File: src/rtl/led_pkg.sv
// Shared types and constants for the LED chain node.
//   state_e      : frame FSM states
//   *_DEF        : default pulse timings in clocks at 100 MHz
//   pix_slice()  : LSB position of pixel p in a packed frame
package led_pkg;

    typedef enum logic [1:0] {
        WAIT_GAP = 2'd0,
        CAPTURE  = 2'd1,
        FORWARD  = 2'd2
    } state_e;

    localparam int unsigned T_ONE_DEF      = 60;
    localparam int unsigned T_HIGH_MAX_DEF = 120;
    localparam int unsigned T_RESET_DEF    = 5000;

    function automatic int unsigned pix_slice(input int unsigned p, input int unsigned bpp);
        return p * bpp;
    endfunction

endpackage

File: src/rtl/led_bit_decoder.sv
// Pulse-width decoder for the single-wire LED stream.
//   clk_i, rst_ni : clock, async active-low reset
//   serial_i      : raw asynchronous line
//   s_in_o        : synchronised line level
//   bit_valid_o   : one-cycle strobe, a well-formed pulse ended
//   bit_val_o     : decoded value, qualified by bit_valid_o
//   gap_valid_o   : one-cycle strobe, low time reached T_RESET
//   pulse_err_o   : one-cycle strobe, a pulse exceeded T_HIGH_MAX
module led_bit_decoder
    import led_pkg::*;
#(
    parameter int unsigned CWIDTH        = 13,
    parameter int unsigned DEBOUNCEWIDTH = 2,
    parameter int unsigned T_ONE         = T_ONE_DEF,
    parameter int unsigned T_HIGH_MAX    = T_HIGH_MAX_DEF,
    parameter int unsigned T_RESET       = T_RESET_DEF
) (
    input  logic clk_i,
    input  logic rst_ni,
    input  logic serial_i,
    output logic s_in_o,
    output logic bit_valid_o,
    output logic bit_val_o,
    output logic gap_valid_o,
    output logic pulse_err_o
);

    localparam logic [CWIDTH-1:0] CNT_MAX = '1;

    logic [DEBOUNCEWIDTH-1:0] sync_q, sync_d;
    logic                     s_prev_q;
    logic [CWIDTH-1:0]        hi_cnt_q, hi_cnt_d;
    logic [CWIDTH-1:0]        lo_cnt_q, lo_cnt_d;
    logic                     armed_q, armed_d;
    logic                     bit_valid_q, bit_valid_d;
    logic                     bit_val_q, bit_val_d;
    logic                     gap_valid_q, gap_valid_d;
    logic                     pulse_err_q, pulse_err_d;
    logic                     s_in, rise, fall, gap_hit;

    assign s_in = sync_q[DEBOUNCEWIDTH-1];

    // Counters, edge detect and event generation
    always_comb begin
        sync_d   = {sync_q[DEBOUNCEWIDTH-2:0], serial_i};
        rise     = s_in & ~s_prev_q;
        fall     = ~s_in & s_prev_q;
        hi_cnt_d = hi_cnt_q;
        lo_cnt_d = lo_cnt_q;
        armed_d  = armed_q;

        if (rise) begin
            hi_cnt_d = CWIDTH'(1);
        end else if (s_in && hi_cnt_q != CNT_MAX) begin
            hi_cnt_d = hi_cnt_q + CWIDTH'(1);
        end

        if (fall) begin
            lo_cnt_d = CWIDTH'(1);
        end else if (!s_in && lo_cnt_q != CNT_MAX) begin
            lo_cnt_d = lo_cnt_q + CWIDTH'(1);
        end

        // Armed flag keeps a saturated low counter from re-firing the gap
        gap_hit = armed_q & ~s_in & (lo_cnt_d == CWIDTH'(T_RESET));
        if (rise) begin
            armed_d = 1'b1;
        end else if (gap_hit) begin
            armed_d = 1'b0;
        end

        // hi_cnt_q still holds the finished pulse width on the falling-edge cycle
        bit_valid_d = fall & (hi_cnt_q <= CWIDTH'(T_HIGH_MAX));
        bit_val_d   = (hi_cnt_q >= CWIDTH'(T_ONE));
        pulse_err_d = fall & (hi_cnt_q > CWIDTH'(T_HIGH_MAX));
        gap_valid_d = gap_hit;
    end

    always_ff @(posedge clk_i or negedge rst_ni) begin
        if (!rst_ni) begin
            sync_q      <= '0;
            s_prev_q    <= 1'b0;
            hi_cnt_q    <= '0;
            lo_cnt_q    <= '0;
            armed_q     <= 1'b1;
            bit_valid_q <= 1'b0;
            bit_val_q   <= 1'b0;
            gap_valid_q <= 1'b0;
            pulse_err_q <= 1'b0;
        end else begin
            sync_q      <= sync_d;
            s_prev_q    <= s_in;
            hi_cnt_q    <= hi_cnt_d;
            lo_cnt_q    <= lo_cnt_d;
            armed_q     <= armed_d;
            bit_valid_q <= bit_valid_d;
            bit_val_q   <= bit_val_d;
            gap_valid_q <= gap_valid_d;
            pulse_err_q <= pulse_err_d;
        end
    end

    assign s_in_o      = s_in;
    assign bit_valid_o = bit_valid_q;
    assign bit_val_o   = bit_val_q;
    assign gap_valid_o = gap_valid_q;
    assign pulse_err_o = pulse_err_q;

endmodule

File: src/rtl/led_chain_node.sv
// Daisy-chainable LED node: captures NUM_PIX pixels of BPP bits from the
// pulse-width stream, forwards the rest, and latches the frame on a gap.
//   i_clk, i_rst_n : clock, async active-low reset
//   i_serial       : stream in from the previous node or board pin
//   o_serial       : forwarded stream to the next node
//   o_led_data     : latched frame, pixel p at [p*BPP +: BPP]
//   o_latch        : one-cycle strobe on o_led_data update
//   o_err          : sticky error, cleared by the next good latch
module led_chain_node
    import led_pkg::*;
#(
    parameter int unsigned NUM_PIX       = 1,
    parameter int unsigned BPP           = 24,
    parameter int unsigned CWIDTH        = 13,
    parameter int unsigned DEBOUNCEWIDTH = 2,
    parameter int unsigned T_ONE         = T_ONE_DEF,
    parameter int unsigned T_HIGH_MAX    = T_HIGH_MAX_DEF,
    parameter int unsigned T_RESET       = T_RESET_DEF
) (
    input  logic                     i_clk,
    input  logic                     i_rst_n,
    input  logic                     i_serial,
    output logic                     o_serial,
    output logic [NUM_PIX*BPP-1:0]   o_led_data,
    output logic                     o_latch,
    output logic                     o_err
);

    localparam int unsigned NBITS = NUM_PIX * BPP;
    localparam int unsigned IDXW  = $clog2(NBITS + 1);

    logic s_in, bit_valid, bit_val, gap_valid, pulse_err;

    state_e             state_q, state_d;
    logic [IDXW-1:0]    bit_idx_q, bit_idx_d;
    logic [NBITS-1:0]   cap_q, cap_d;
    logic [NBITS-1:0]   led_q, led_d;
    logic [NBITS-1:0]   frame_ordered;
    logic               serial_q, serial_d;
    logic               latch_q, latch_d;
    logic               err_q, err_d;
    logic               bad_q, bad_d;

    led_bit_decoder #(
        .CWIDTH        (CWIDTH),
        .DEBOUNCEWIDTH (DEBOUNCEWIDTH),
        .T_ONE         (T_ONE),
        .T_HIGH_MAX    (T_HIGH_MAX),
        .T_RESET       (T_RESET)
    ) u_dec (
        .clk_i       (i_clk),
        .rst_ni      (i_rst_n),
        .serial_i    (i_serial),
        .s_in_o      (s_in),
        .bit_valid_o (bit_valid),
        .bit_val_o   (bit_val),
        .gap_valid_o (gap_valid),
        .pulse_err_o (pulse_err)
    );

    // Capture shifts in at the LSB, so the first pixel ends up in the top
    // slice; reverse pixel order so pixel 0 lands at the bottom of the frame.
    always_comb begin
        frame_ordered = '0;
        for (int unsigned p = 0; p < NUM_PIX; p++) begin
            frame_ordered[pix_slice(p, BPP) +: BPP] = cap_q[pix_slice(NUM_PIX - 1 - p, BPP) +: BPP];
        end
    end

    // Frame FSM
    always_comb begin
        state_d   = state_q;
        bit_idx_d = bit_idx_q;
        cap_d     = cap_q;
        led_d     = led_q;
        latch_d   = 1'b0;
        err_d     = err_q;
        bad_d     = bad_q;
        serial_d  = (state_q == FORWARD) ? s_in : 1'b0;

        if (pulse_err) begin
            err_d = 1'b1;
            bad_d = 1'b1;
        end

        case (state_q)
            WAIT_GAP: begin
                if (gap_valid) begin
                    state_d   = CAPTURE;
                    bit_idx_d = '0;
                    bad_d     = 1'b0;
                end
            end
            CAPTURE: begin
                if (bit_valid) begin
                    cap_d     = {cap_q[NBITS-2:0], bit_val};
                    bit_idx_d = bit_idx_q + IDXW'(1);
                    if (bit_idx_q == IDXW'(NBITS - 1)) begin
                        state_d = FORWARD;
                    end
                end else if (gap_valid) begin
                    // A gap mid-frame means the frame was short
                    if (bit_idx_q != '0) begin
                        err_d = 1'b1;
                    end
                    bit_idx_d = '0;
                    bad_d     = 1'b0;
                end
            end
            FORWARD: begin
                if (gap_valid) begin
                    if (!bad_q) begin
                        led_d   = frame_ordered;
                        latch_d = 1'b1;
                        err_d   = 1'b0;
                    end
                    bit_idx_d = '0;
                    bad_d     = 1'b0;
                    state_d   = CAPTURE;
                end
            end
            default: state_d = WAIT_GAP;
        endcase
    end

    always_ff @(posedge i_clk or negedge i_rst_n) begin
        if (!i_rst_n) begin
            state_q   <= WAIT_GAP;
            bit_idx_q <= '0;
            cap_q     <= '0;
            led_q     <= '0;
            serial_q  <= 1'b0;
            latch_q   <= 1'b0;
            err_q     <= 1'b0;
            bad_q     <= 1'b0;
        end else begin
            state_q   <= state_d;
            bit_idx_q <= bit_idx_d;
            cap_q     <= cap_d;
            led_q     <= led_d;
            serial_q  <= serial_d;
            latch_q   <= latch_d;
            err_q     <= err_d;
            bad_q     <= bad_d;
        end
    end

    assign o_serial   = serial_q;
    assign o_led_data = led_q;
    assign o_latch    = latch_q;
    assign o_err      = err_q;

endmodule
File: config.mk
export PLATFORM = asap7
export DESIGN_NAME = led_chain_node
export DESIGN_NICKNAME = d
export VERILOG_FILES = /design/src/rtl/led_pkg.sv /design/src/rtl/led_bit_decoder.sv /design/src/rtl/led_chain_node.sv
export SDC_FILE = /design/constraint.sdc
export NUM_CORES = 1
export LEC_CHECK = 0
export BUFFER_PORTS_ARGS = -buffer_cell BUFx4_ASAP7_75t_R
export CELL_PAD_IN_SITES_DETAIL_PLACEMENT = 1
export CELL_PAD_IN_SITES_GLOBAL_PLACEMENT = 1
export CORE_ASPECT_RATIO = 0.9
export CORE_UTILIZATION = 47
export CORNER = TC
export CTS_BUF_LIST = BUFx4_ASAP7_75t_R
export DETAILED_ROUTE_END_ITERATION = 12
export PLACE_DENSITY = 0.82
export SLEW_MARGIN = 20
export SYNTH_ARGS = -nofsm -noshare
export SYNTH_HDL_FRONTEND = slang
export SYNTH_SLANG_ARGS = --single-unit
File: constraint.sdc
# times in ps, capacitances in fF
create_clock -name i_clk -period 360 [get_ports i_clk]
set_input_delay 18 -clock i_clk [delete_from_list [all_inputs] [get_ports i_clk]]
set_output_delay 18 -clock i_clk [all_outputs]
set_load 3 [all_outputs]
==> results.md, run 1 <==
- Status: finished, final reports clean
- Commonest cells in the netlist: 93 x DFFASRHQNx1, 50 x INVx1, 43 x NAND2x1, 41 x AND3x1, 36 x OA21x2
- Root buffer cell: BUFx4
- GPL Wtd Cong: 0.525
- Routed wire length: 1150 µm
- Post-CTS Resized: 0
- Clock H-tree levels: 3
- Largest net degree at the start of global routing: 83
- Post-route ant nets: 0
- Synth unique cells: 33
- Ys flop type: DFFASRHQNx1
- Power Density: 5110 nW/µm²
- Via density: 6.59
- Min-delay worst type: in -> async
- Most frequent cell after synthesis: DFFASRHQNx1
- Synth top area cells: DFFASRHQNx1 55%, NAND2x1 5.8%, OA21x2 5.7%, AND3x1 5.6%, AOI21x1 4.3%
- Crit start category: register
- TritonCTS clock tree: built
- Share of cells above drive strength 1: 25.2%
- Avg Inst Size Synth: 0.155 µm²
- Post-Route Skew: 4.36 ps
- WHS: 4.24 ps
- Synth warn: 1
- First-pass GRT wire length: 1970 µm
- Final critical-path share of the clock period: 98.1%
- Overall power: 0.000387 W
- Worst Tran Pin Value: 229 ps
- Fmax: 2.83 GHz
- Leakage: 58.3 nW
- Starting density of the core: 48.5%
- TNS Setup: 0 ps
- Crit path arrival time: 413 ps
- GRT Util Overall: 7.89%
- Dpl hpwl: 836 µm
- Critical Setup Path Class: reg -> reg
- Worst VDD drop: 2.27 mV
- Vias: 4187
- Worst skew pair latency: 65 ps
- Setup WS post-layout: 6.88 ps
- Max cap viols: 0
- Synth async-reset ratio: 100%
- Fin. Hold Viols: 0
- Area Overhead vs Synth: 17.5%
- WP data required: 420 ps
- Drt first pass iters: 4
- Vias in the first global route: 4129
- Cell Area, Synth: 64.5 µm²
- Die area: 188 µm²
- Core area: 133 µm²
- Remaining DRCs: 0
- # clock sinks: 93
- Slew margin rel.: 28.5%
- Area leader, netlist: DFFASRHQNx1
- Final #Nets: 554
- CP max FO: 3
- Final min period: 353 ps
- Post-synthesis cell count: 415
- Top-area cell type share of the netlist area: 54.7%
- Clk buf depth: 2
- Site row count: 40
- Remaining Overflow, GRT: 0
- Final Setup Violations: 0
- Reg clk slew, reported paths: 24 ps
- I/O Buffers: 29
- Max Slew Vio Count: 0
- Antenna diode count: 0
- Die Width: 14.3 µm
- Unrepaired setup endpoints after global routing: false
- CP Capture Type: register
- Final core occ: 57.0%
- IO Pins: 30
- Die height: 13.1 µm
- Sequential area share after synthesis: 54.7%
- #FFs+latches synth: 93
- WL/cell: 1.82 µm
- Total CTS buffers: 9
- DR iter-0 viols: 111
- Pre-CTS setup slack: 10.6 ps
[timing repair]
item / 4_1_cts / 5_1_grt
hold buffers: 4 / 1
setup endpoints to repair: 0 / 2
endpoints found under the hold margin: 81 / 6
setup buffers: 0 / 1
[kinds of logic after synthesis]
kind of cell / synth area share [%]
flops: 54.7
compound gates: 16.3
simple gates: 22.1
buf+inv: 5.88
xor+xnor: 1.02
other cells: 0.0678
[flip-flops by register name (all words and copies together), names as in the netlist]
signal and cells:
cap_q 24, o_led_data 24, u_dec.hi_cnt_q 13, u_dec.lo_cnt_q 13, bit_idx_q 5, state_q 2
u_dec.sync_q 2, bad_q 1, o_err 1, o_latch 1, o_serial 1, u_dec.armed_q 1
u_dec.bit_val_o 1, u_dec.bit_valid_o 1, u_dec.gap_valid_o 1, u_dec.pulse_err_o 1, u_dec.s_prev_q 1
[cell type report]
cell class	instances	area, µm²
Sequential cell	93	35.3
Inverter	50	2.19
Tie cell	93	4.07
Tap cell	80	2.33
Fill cell	913	57.2
Timing Repair Buffer	54	5.13
Clock buffer	11	1.12
Clock inverter	4	0.306
Multi-Input combinational cell	250	25.4
[where the power goes]
part           internal (W)  switching (W)  leakage, nW  total (W)
Combinational     0.0000165      0.0000288         43.2  0.0000453
Clock             0.0000594      0.0000970         1.65   0.000156
Sequential         0.000180     0.00000552         13.4   0.000186
Total              0.000256       0.000131         58.3   0.000387
[worst max-delay path, stage by stage (launching register included)]
cell and delay (ps):
DFFASRHQNx1 74, OR3x2 44, OR5x1 49, OR3x2 45, XNOR2x1 27, OR4x1 40, OR4x1 43, AO21x2 26
[path summary, 6_finish.rpt]
kind / cells past startpoint / end / from / slack, ps
max in group asynchronous: 4 / cap_q[4] / i_rst_n / 218
min reg2reg: 1 / u_dec.sync_q[1] / u_dec.sync_q[0] / 48
max reg2reg: 7 / u_dec.armed_q / u_dec.lo_cnt_q[2] / 7
max: 7 / u_dec.armed_q / u_dec.lo_cnt_q[2] / 7
min in group i_clk: 4 / u_dec.sync_q[0] / i_serial / 10
min: 3 / u_dec.lo_cnt_q[11] / i_rst_n / 4
[through the flow]
| stage | instance area [µm²] | std cells |
|---|---|---|
| 3_3_place_gp | 73.9 | 614 |
| 6_report | 75.8 | 635 |
| 3_5_place_dp | 73.9 | 614 |
| 5_1_grt | 75.8 | 635 |
| 2_1_floorplan | 68.5 | 507 |
| 4_1_cts | 75.6 | 633 |
[routing by layer]
| metal | wire length, µm | GRT usage [%] |
|---|---|---|
| M2 | 431 | 17.0 |
| M3 | 628 | 17.0 |
| M4 | 76 | 2.83 |
| M5 | 17 | 1.53 |
| M6 | 0 | 0 |
| M7 | 0 | 0 |
[placed cells by master, fill, tap and decap left out, drive strengths merged]
master,n
INV,54
OR5,5
OAI21,9
AO21,9
AND3,42
OA33,1
TIEHI,93
AOI21,24
XOR2,2
OA21,36
AND5,2
OR4,15
DFFASRHQN,93
OA211,7
BUF,65
NAND2,43
AOI211,1
NOR3,5
XNOR2,2
OAI22,2
AND2,10
AND4,2
OA31,1
OR2,8
NOR2,7
OR3,14
AO221,2
AO31,1
No activity file was read; power rests on OpenSTA's default activity.
==> run 2, diff against run 1 <==
--- a/config.mk
+++ b/config.mk
@@ -13,6 +13,7 @@
 export CORNER = TC
 export CTS_BUF_LIST = BUFx4_ASAP7_75t_R
 export DETAILED_ROUTE_END_ITERATION = 12
+export GPL_TIMING_DRIVEN = 0
 export PLACE_DENSITY = 0.82
 export SLEW_MARGIN = 20
 export SYNTH_ARGS = -nofsm -noshare
==> run 2 against run 1 <==
The run now ends with negative hold slack unresolved. Sequential share of layout area shrank 0.94 points. Die area is the same. Wire length grew 0.61%. Core utilization grew 1.2 points. Cell count grew 3.3%. Largest cell class unchanged. Maximum frequency shrank 0.89%. Largest power group unchanged. First-iteration DRC count grew 11%.
==> results.md, run 2 (same netlist as run 1, synthesis figures left out) <==
- Final #Nets: 574 (+3.6%)
- Post-Route Skew: 4.75 ps (+0.391 ps)
- GPL Wtd Cong: 0.542 (+3.2%)
- Overall power: 0.000393 W (+1.5%)
- Power Density: 5080 nW/µm² (-0.57%)
- Clock H-tree levels: 3 (unchanged)
- Placed cell count: 616 (+0.33%)
- Die Width: 14.3 µm (unchanged)
- R2R Setup Slk: 4 ps (-3 ps)
- Starting density of the core: 48.5% (unchanged)
- Max cap viols: 0 (unchanged)
- CP max-delay cell: DFFASRHQNx1
- Via density: 6.53 (-0.91%)
- Drt first pass iters: 4 (unchanged)
- Share of cells above drive strength 1: 28.1% (+2.9 points)
- Unrepaired setup endpoints after global routing: true
- Failing checks: negative hold slack
- Fillcell total: 927 (+1.5%)
- Crit path arrival time: 419 ps (+6 ps)
- IO Pins: 30 (unchanged)
- Leakage: 61.1 nW (+4.9%)
- # clock sinks: 93 (unchanged)
- Slew margin rel.: 12.3% (-16 points)
- Worst Tran Pin Value: 281 ps (+51.7 ps)
- Total CTS buffers: 9 (unchanged)
- Largest net degree at the start of global routing: 94 (+13%)
- TNS Setup: 0 ps (unchanged)
- Non-filler cells, final: 656 (+3.3%)
- Die height: 13.1 µm (unchanged)
- Reg clk slew, reported paths: 28 ps (+5 ps)
- I/O Buffers: 29 (unchanged)
- Fin. Hold Viols: 15 (+15)
- First-pass GRT wire length: 1930 µm (-2.0%)
- Min-delay worst type: in -> async
- Final Setup Violations: 0 (unchanged)
- Final min period: 356 ps (+3.17 ps)
- Worst-path cell chain: OR5x1, BUFx3, OR2x2, AO31x2, OA211x2, BUFx2, OR4x1, OR4x1, AO21x2
- Max Slew Vio Count: 0 (unchanged)
- Antenna diode count: 0 (unchanged)
- Site row count: 40 (unchanged)
- Largest stage delay on the critical path: 67 ps (-7 ps)
- Crit start category: register
- Most frequent cells in the layout: 93 x DFFASRHQNx1, 93 x TIEHIx1, 50 x INVx1, 43 x NAND2x1, 41 x AND3x1
- Setup WS post-layout: 3.71 ps (-3.17 ps)
- Core area: 133 µm² (unchanged)
- Pre-CTS setup slack: -15.4 ps (-26.0 ps)
- Worst VDD drop: 2.42 mV (+6.4%)
- Status: finished, violations left
- Fmax: 2.81 GHz (-0.89%)
- Routed wire length: 1160 µm (+0.61%)
- Post-route ant nets: 0 (unchanged)
- Remaining DRCs: 0 (unchanged)
- Critical Setup Path Class: reg -> reg
- Area Overhead vs Synth: 20.0%
- WHS: -10.4 ps (-14.6 ps)
- Final critical-path share of the clock period: 99.0% (+0.88 points)
- Vias: 4286 (+2.4%)
- WP data required: 423 ps (+3 ps)
- TritonCTS clock tree: built
- Root buffer cell: BUFx4
- WL/cell: 1.77 µm (-2.6%)
- Dpl hpwl: 818 µm (-2.2%)
- DR iter-0 viols: 123 (+11%)
- Worst skew pair latency: 66 ps (about the same)
- Clk buf depth: 2 (unchanged)
- CP max FO: 4 (+1)
- Remaining Overflow, GRT: 0 (unchanged)
- Vias in the first global route: 4045 (-2.0%)
- Critical Path Most Common Cell: OR4x1
- Die area: 188 µm² (unchanged)
- GRT Util Overall: 7.74% (-0.15 points)
- CP Capture Type: register
-- run 2: worst max-delay path, delay by kind of cell, from the launching register on --
family | cells | cell delay [ps]
AND/OR/NAND/NOR | 4 | 159
AO/OA/AOI/OAI | 3 | 81
flip-flops | 1 | 67
buffers and inverters | 2 | 46
-- run 2: path summary, 6_finish.rpt --
| path | from | to | cells past startpoint |
|---|---|---|---|
| max | u_dec.lo_cnt_q[8] | u_dec.armed_q | 9 |
| min | i_rst_n | u_dec.lo_cnt_q[5] | 2 |
| max in group asynchronous | i_rst_n | u_dec.armed_q | 2 |
| min in group i_clk | i_serial | u_dec.sync_q[0] | 4 |
| max reg2reg | u_dec.lo_cnt_q[8] | u_dec.armed_q | 9 |
| min reg2reg | u_dec.sync_q[0] | u_dec.sync_q[1] | 1 |
-- run 2: what timing repair did --
item                                    CTS  global route
resized for setup                         1             0
endpoints found under the hold margin    26             0
setup buffers                            11             9
hold buffers                              4             0
endpoints found under the setup margin    3             3
pin swaps                                 4             4
-- run 2: stage by stage --
step	utilization [%]	hold slack (ps)	cell area (µm²)
floorplan	-	-8.67	68.5
global placement	55.5	30.6	73.8
detailed placement	55.5	30.6	73.8
CTS	57.6	4.31	76.6
global route	58.2	1.90	77.4
finish	58.2	-10.4	77.4
-- run 2: power by group --
group	total, W	switching (W)	internal, W
combinational	0.0000432	0.0000268	0.0000163
clock	0.000163	0.000105	0.0000575
sequential	0.000187	0.00000687	0.000180
-- run 2: per-layer routing --
layer | routed length (µm) | vias to the layer above | track usage (%)
M1 | - | 1622 | -
M2 | 441 | 2454 | 16.7
M3 | 616 | 185 | 16.5
M4 | 83 | 25 | 2.79
M5 | 20 | 0 | 1.66
M6 | 0 | 0 | 0
M7 | 0 | - | 0
-- run 2: area by class of cell --
| type | instances | area (µm²) | area share, % |
|---|---|---|---|
| flip-flops and latches | 93 | 35.3 | 45.6 |
| multi-input cells | 250 | 25.4 | 32.8 |
| repair buffers | 53 | 5.00 | 6.46 |
| tie cells | 93 | 4.07 | 5.26 |
| well taps | 80 | 2.33 | 3.02 |
| inverters | 50 | 2.19 | 2.83 |
| plain buffers | 21 | 1.60 | 2.07 |
| clock buffers | 10 | 1.02 | 1.32 |
| clock inverters | 6 | 0.481 | 0.622 |
==> run 3, diff against run 2 <==
--- a/config.mk
+++ b/config.mk
@@ -8,12 +8,12 @@
 export BUFFER_PORTS_ARGS = -buffer_cell BUFx4_ASAP7_75t_R
 export CELL_PAD_IN_SITES_DETAIL_PLACEMENT = 1
 export CELL_PAD_IN_SITES_GLOBAL_PLACEMENT = 1
-export CORE_ASPECT_RATIO = 0.9
 export CORE_UTILIZATION = 47
 export CORNER = TC
 export CTS_BUF_LIST = BUFx4_ASAP7_75t_R
 export DETAILED_ROUTE_END_ITERATION = 12
 export GPL_TIMING_DRIVEN = 0
+export MAX_ROUTING_LAYER = M5
 export PLACE_DENSITY = 0.82
 export SLEW_MARGIN = 20
 export SYNTH_ARGS = -nofsm -noshare
==> run 3 against run 2 <==
Combinational power shrank 2%. Global-route usage grew 2.5 points. Sequential power is essentially flat. The flow finishes with violations (negative hold slack, negative setup slack). Via count grew 0.51%. Critical path type unchanged. Wire length grew 0.26%. Total power shrank 2.6%. Register-to-register slack lost 4 ps. Maximum frequency shrank 1.0%. Cell area shrank 0.34%. Clock power shrank 6%. Cell count grew 0.15%.
==> results.md, run 3 (same netlist as run 1, synthesis figures left out) <==
- Pre-CTS setup slack: -16.9 ps (-1.51 ps)
- Drt first pass iters: 3 (-1)
- CP max FO: 5 (+1)
- Die Width: 13.7 µm (-4.4%)
- Post-Route Skew: 3.86 ps (-0.883 ps)
- Final min period: 360 ps (+3.74 ps)
- Unrepaired setup endpoints after global routing: true
- IO Pins: 30 (unchanged)
- TritonCTS clock tree: built
- Max cap viols: 0 (unchanged)
- Max Slew Vio Count: 0 (unchanged)
- CP max-delay cell: DFFASRHQNx1
- Post-route ant nets: 0 (unchanged)
- TNS Setup: -0.0309 ps (-0.0309 ps)
- Remaining DRCs: 0 (unchanged)
- R2R Setup Slk: -0.03 ps (-4 ps)
- # clock sinks: 93 (unchanged)
- Fin. Hold Viols: 7 (-8)
- DR iter-0 viols: 81 (-34%)
- Most frequent cells in the layout: 93 x DFFASRHQNx1, 93 x TIEHIx1, 50 x INVx1, 43 x NAND2x1, 41 x AND3x1
- Vias in the first global route: 4246 (+5.0%)
- Critical R2R Launch: u_dec.lo_cnt_q[5]
- Reg-to-reg endpoint: u_dec.armed_q
- Via density: 6.56 (+0.36%)
- Area Overhead vs Synth: 19.6%
- Worst skew pair latency: 65 ps (about the same)
- Layout Cell Area excl Fill: 77.1 µm² (-0.34%)
- Antenna diode count: 0 (unchanged)
- WHS: -7.57 ps (+2.81 ps)
- Critical Path Most Common Cell: OR4x1
- I/O Buffers: 29 (unchanged)
- Largest stage delay on the critical path: 81 ps (+14 ps)
- Worst Tran Pin Value: 270 ps (-10.5 ps)
- Post-placement cell area: 74.0 µm² (+0.24%)
- Total CTS buffers: 9 (unchanged)
- Reg clk slew, reported paths: 26 ps (-3 ps)
- GPL Wtd Cong: 0.575 (+6.1%)
- Setup WS post-layout: -0.0309 ps (-3.74 ps)
- WP data required: 421 ps (-2 ps)
- Share of cells above drive strength 1: 27.5% (-0.63 points)
- Slew margin rel.: 15.6% (+3.3 points)
- Final critical-path share of the clock period: 100% (+1.0 points)
- Status: finished, violations left
- Failing checks: negative hold slack, negative setup slack
- Starting density of the core: 47.6% (-0.88 points)
- Root buffer cell: BUFx4
- Dpl hpwl: 806 µm (-1.4%)
- Remaining Overflow, GRT: 0 (unchanged)
- Core area: 135 µm² (+1.8%)
- First-pass GRT wire length: 1970 µm (+1.7%)
- Leakage: 60.5 nW (-1.0%)
- Final #Nets: 571 (-0.52%)
- Worst Reg-to-Reg Cells: 9 (unchanged)
- Fmax: 2.78 GHz (-1.0%)
- Largest net degree at the start of global routing: 94 (unchanged)
- Min-delay worst type: in -> async
- Die area: 188 µm² (about the same)
- Power Density: 4970 nW/µm² (-2.2%)
- Die height: 13.7 µm (+4.6%)
- Clk buf depth: 2 (unchanged)
- GRT Util Overall: 10.2% (+2.5 points)
- Critical Setup Path Class: reg -> reg
- Worst VDD drop: 2.05 mV (-15%)
- Routed wire length: 1160 µm (+0.26%)
- Site row count: 43 (+7.5%)
- Final Setup Violations: 1 (+1)
- CP Capture Type: register
- Crit start category: register
- WL/cell: 1.77 µm (+0.11%)
- Worst-path cell chain: OR3x1, BUFx3, OR2x2, AO31x2, OA211x2, BUFx2, OR4x1, OR4x1, AO21x2
- Vias: 4308 (+0.51%)
- Crit path arrival time: 421 ps (about the same)
- Clock H-tree levels: 3 (unchanged)
==> run 3: power breakdown <==
| group | switching, W | internal (W) | total [W] |
|---|---|---|---|
| clock network | 0.0000958 | 0.0000577 | 0.000154 |
| registers | 0.00000690 | 0.000180 | 0.000187 |
| logic | 0.0000267 | 0.0000157 | 0.0000424 |
==> run 3: cell type report <==
| cell class | count | area (µm²) |
|---|---|---|
| well taps | 86 | 2.51 |
| multi-input cells | 250 | 25.4 |
| tie cells | 93 | 4.07 |
| clock buffers | 11 | 1.12 |
| fillers | 934 | 58.3 |
| repair buffers | 50 | 4.74 |
| inverters | 50 | 2.19 |
| plain buffers | 21 | 1.60 |
| clock inverters | 3 | 0.204 |
| flip-flops and latches | 93 | 35.3 |
==> run 3: per-stage QoR <==
step           instances  total power [W]  utilization, %
2_1_floorplan        507         0.000223               -
3_3_place_gp         622         0.000232            54.6
3_5_place_dp         622         0.000233            54.6
4_1_cts              652         0.000386            56.6
5_1_grt              657         0.000397            56.9
6_report             657         0.000383            56.9
==> run 3: worst max-delay path by stage <==
| stage | to | depth (start not counted) | startpoint | slack [ps] |
|---|---|---|---|---|
| global route | u_dec.armed_q | 7 | u_dec.lo_cnt_q[5] | -4 |
| finish | u_dec.armed_q | 9 | u_dec.lo_cnt_q[5] | -0.03 |
| global placement | u_dec.armed_q | 7 | u_dec.lo_cnt_q[8] | -15 |
| floorplan | u_dec.armed_q | 7 | u_dec.lo_cnt_q[8] | 4 |
| CTS | u_dec.armed_q | 7 | u_dec.lo_cnt_q[5] | 2 |
| detailed placement | u_dec.armed_q | 7 | u_dec.lo_cnt_q[11] | -17 |
==> run 3: critical path, delay by kind of cell (launching register included) <==
| family | cells | cell delay (ps) |
|---|---|---|
| buffers and inverters | 2 | 44 |
| AO/OA/AOI/OAI | 3 | 82 |
| AND/OR/NAND/NOR | 4 | 148 |
| flip-flops | 1 | 81 |
==> run 3: per-layer routing <==
metal	share of wire [%]	wire, µm	global-route usage [%]
M7	0	0	-
M6	0	0	-
M3	54	628	17.0
M4	5.2	60	1.66
M2	39	451	16.9
M5	2.1	24	2.45
==> run 3: timing repair <==
action	CTS	global route
hold buffers	4	0
pin swaps	6	9
endpoints found under the setup margin	3	2
setup buffers	12	5
hold endpoints to repair	22	0
gates resized for setup	1	0
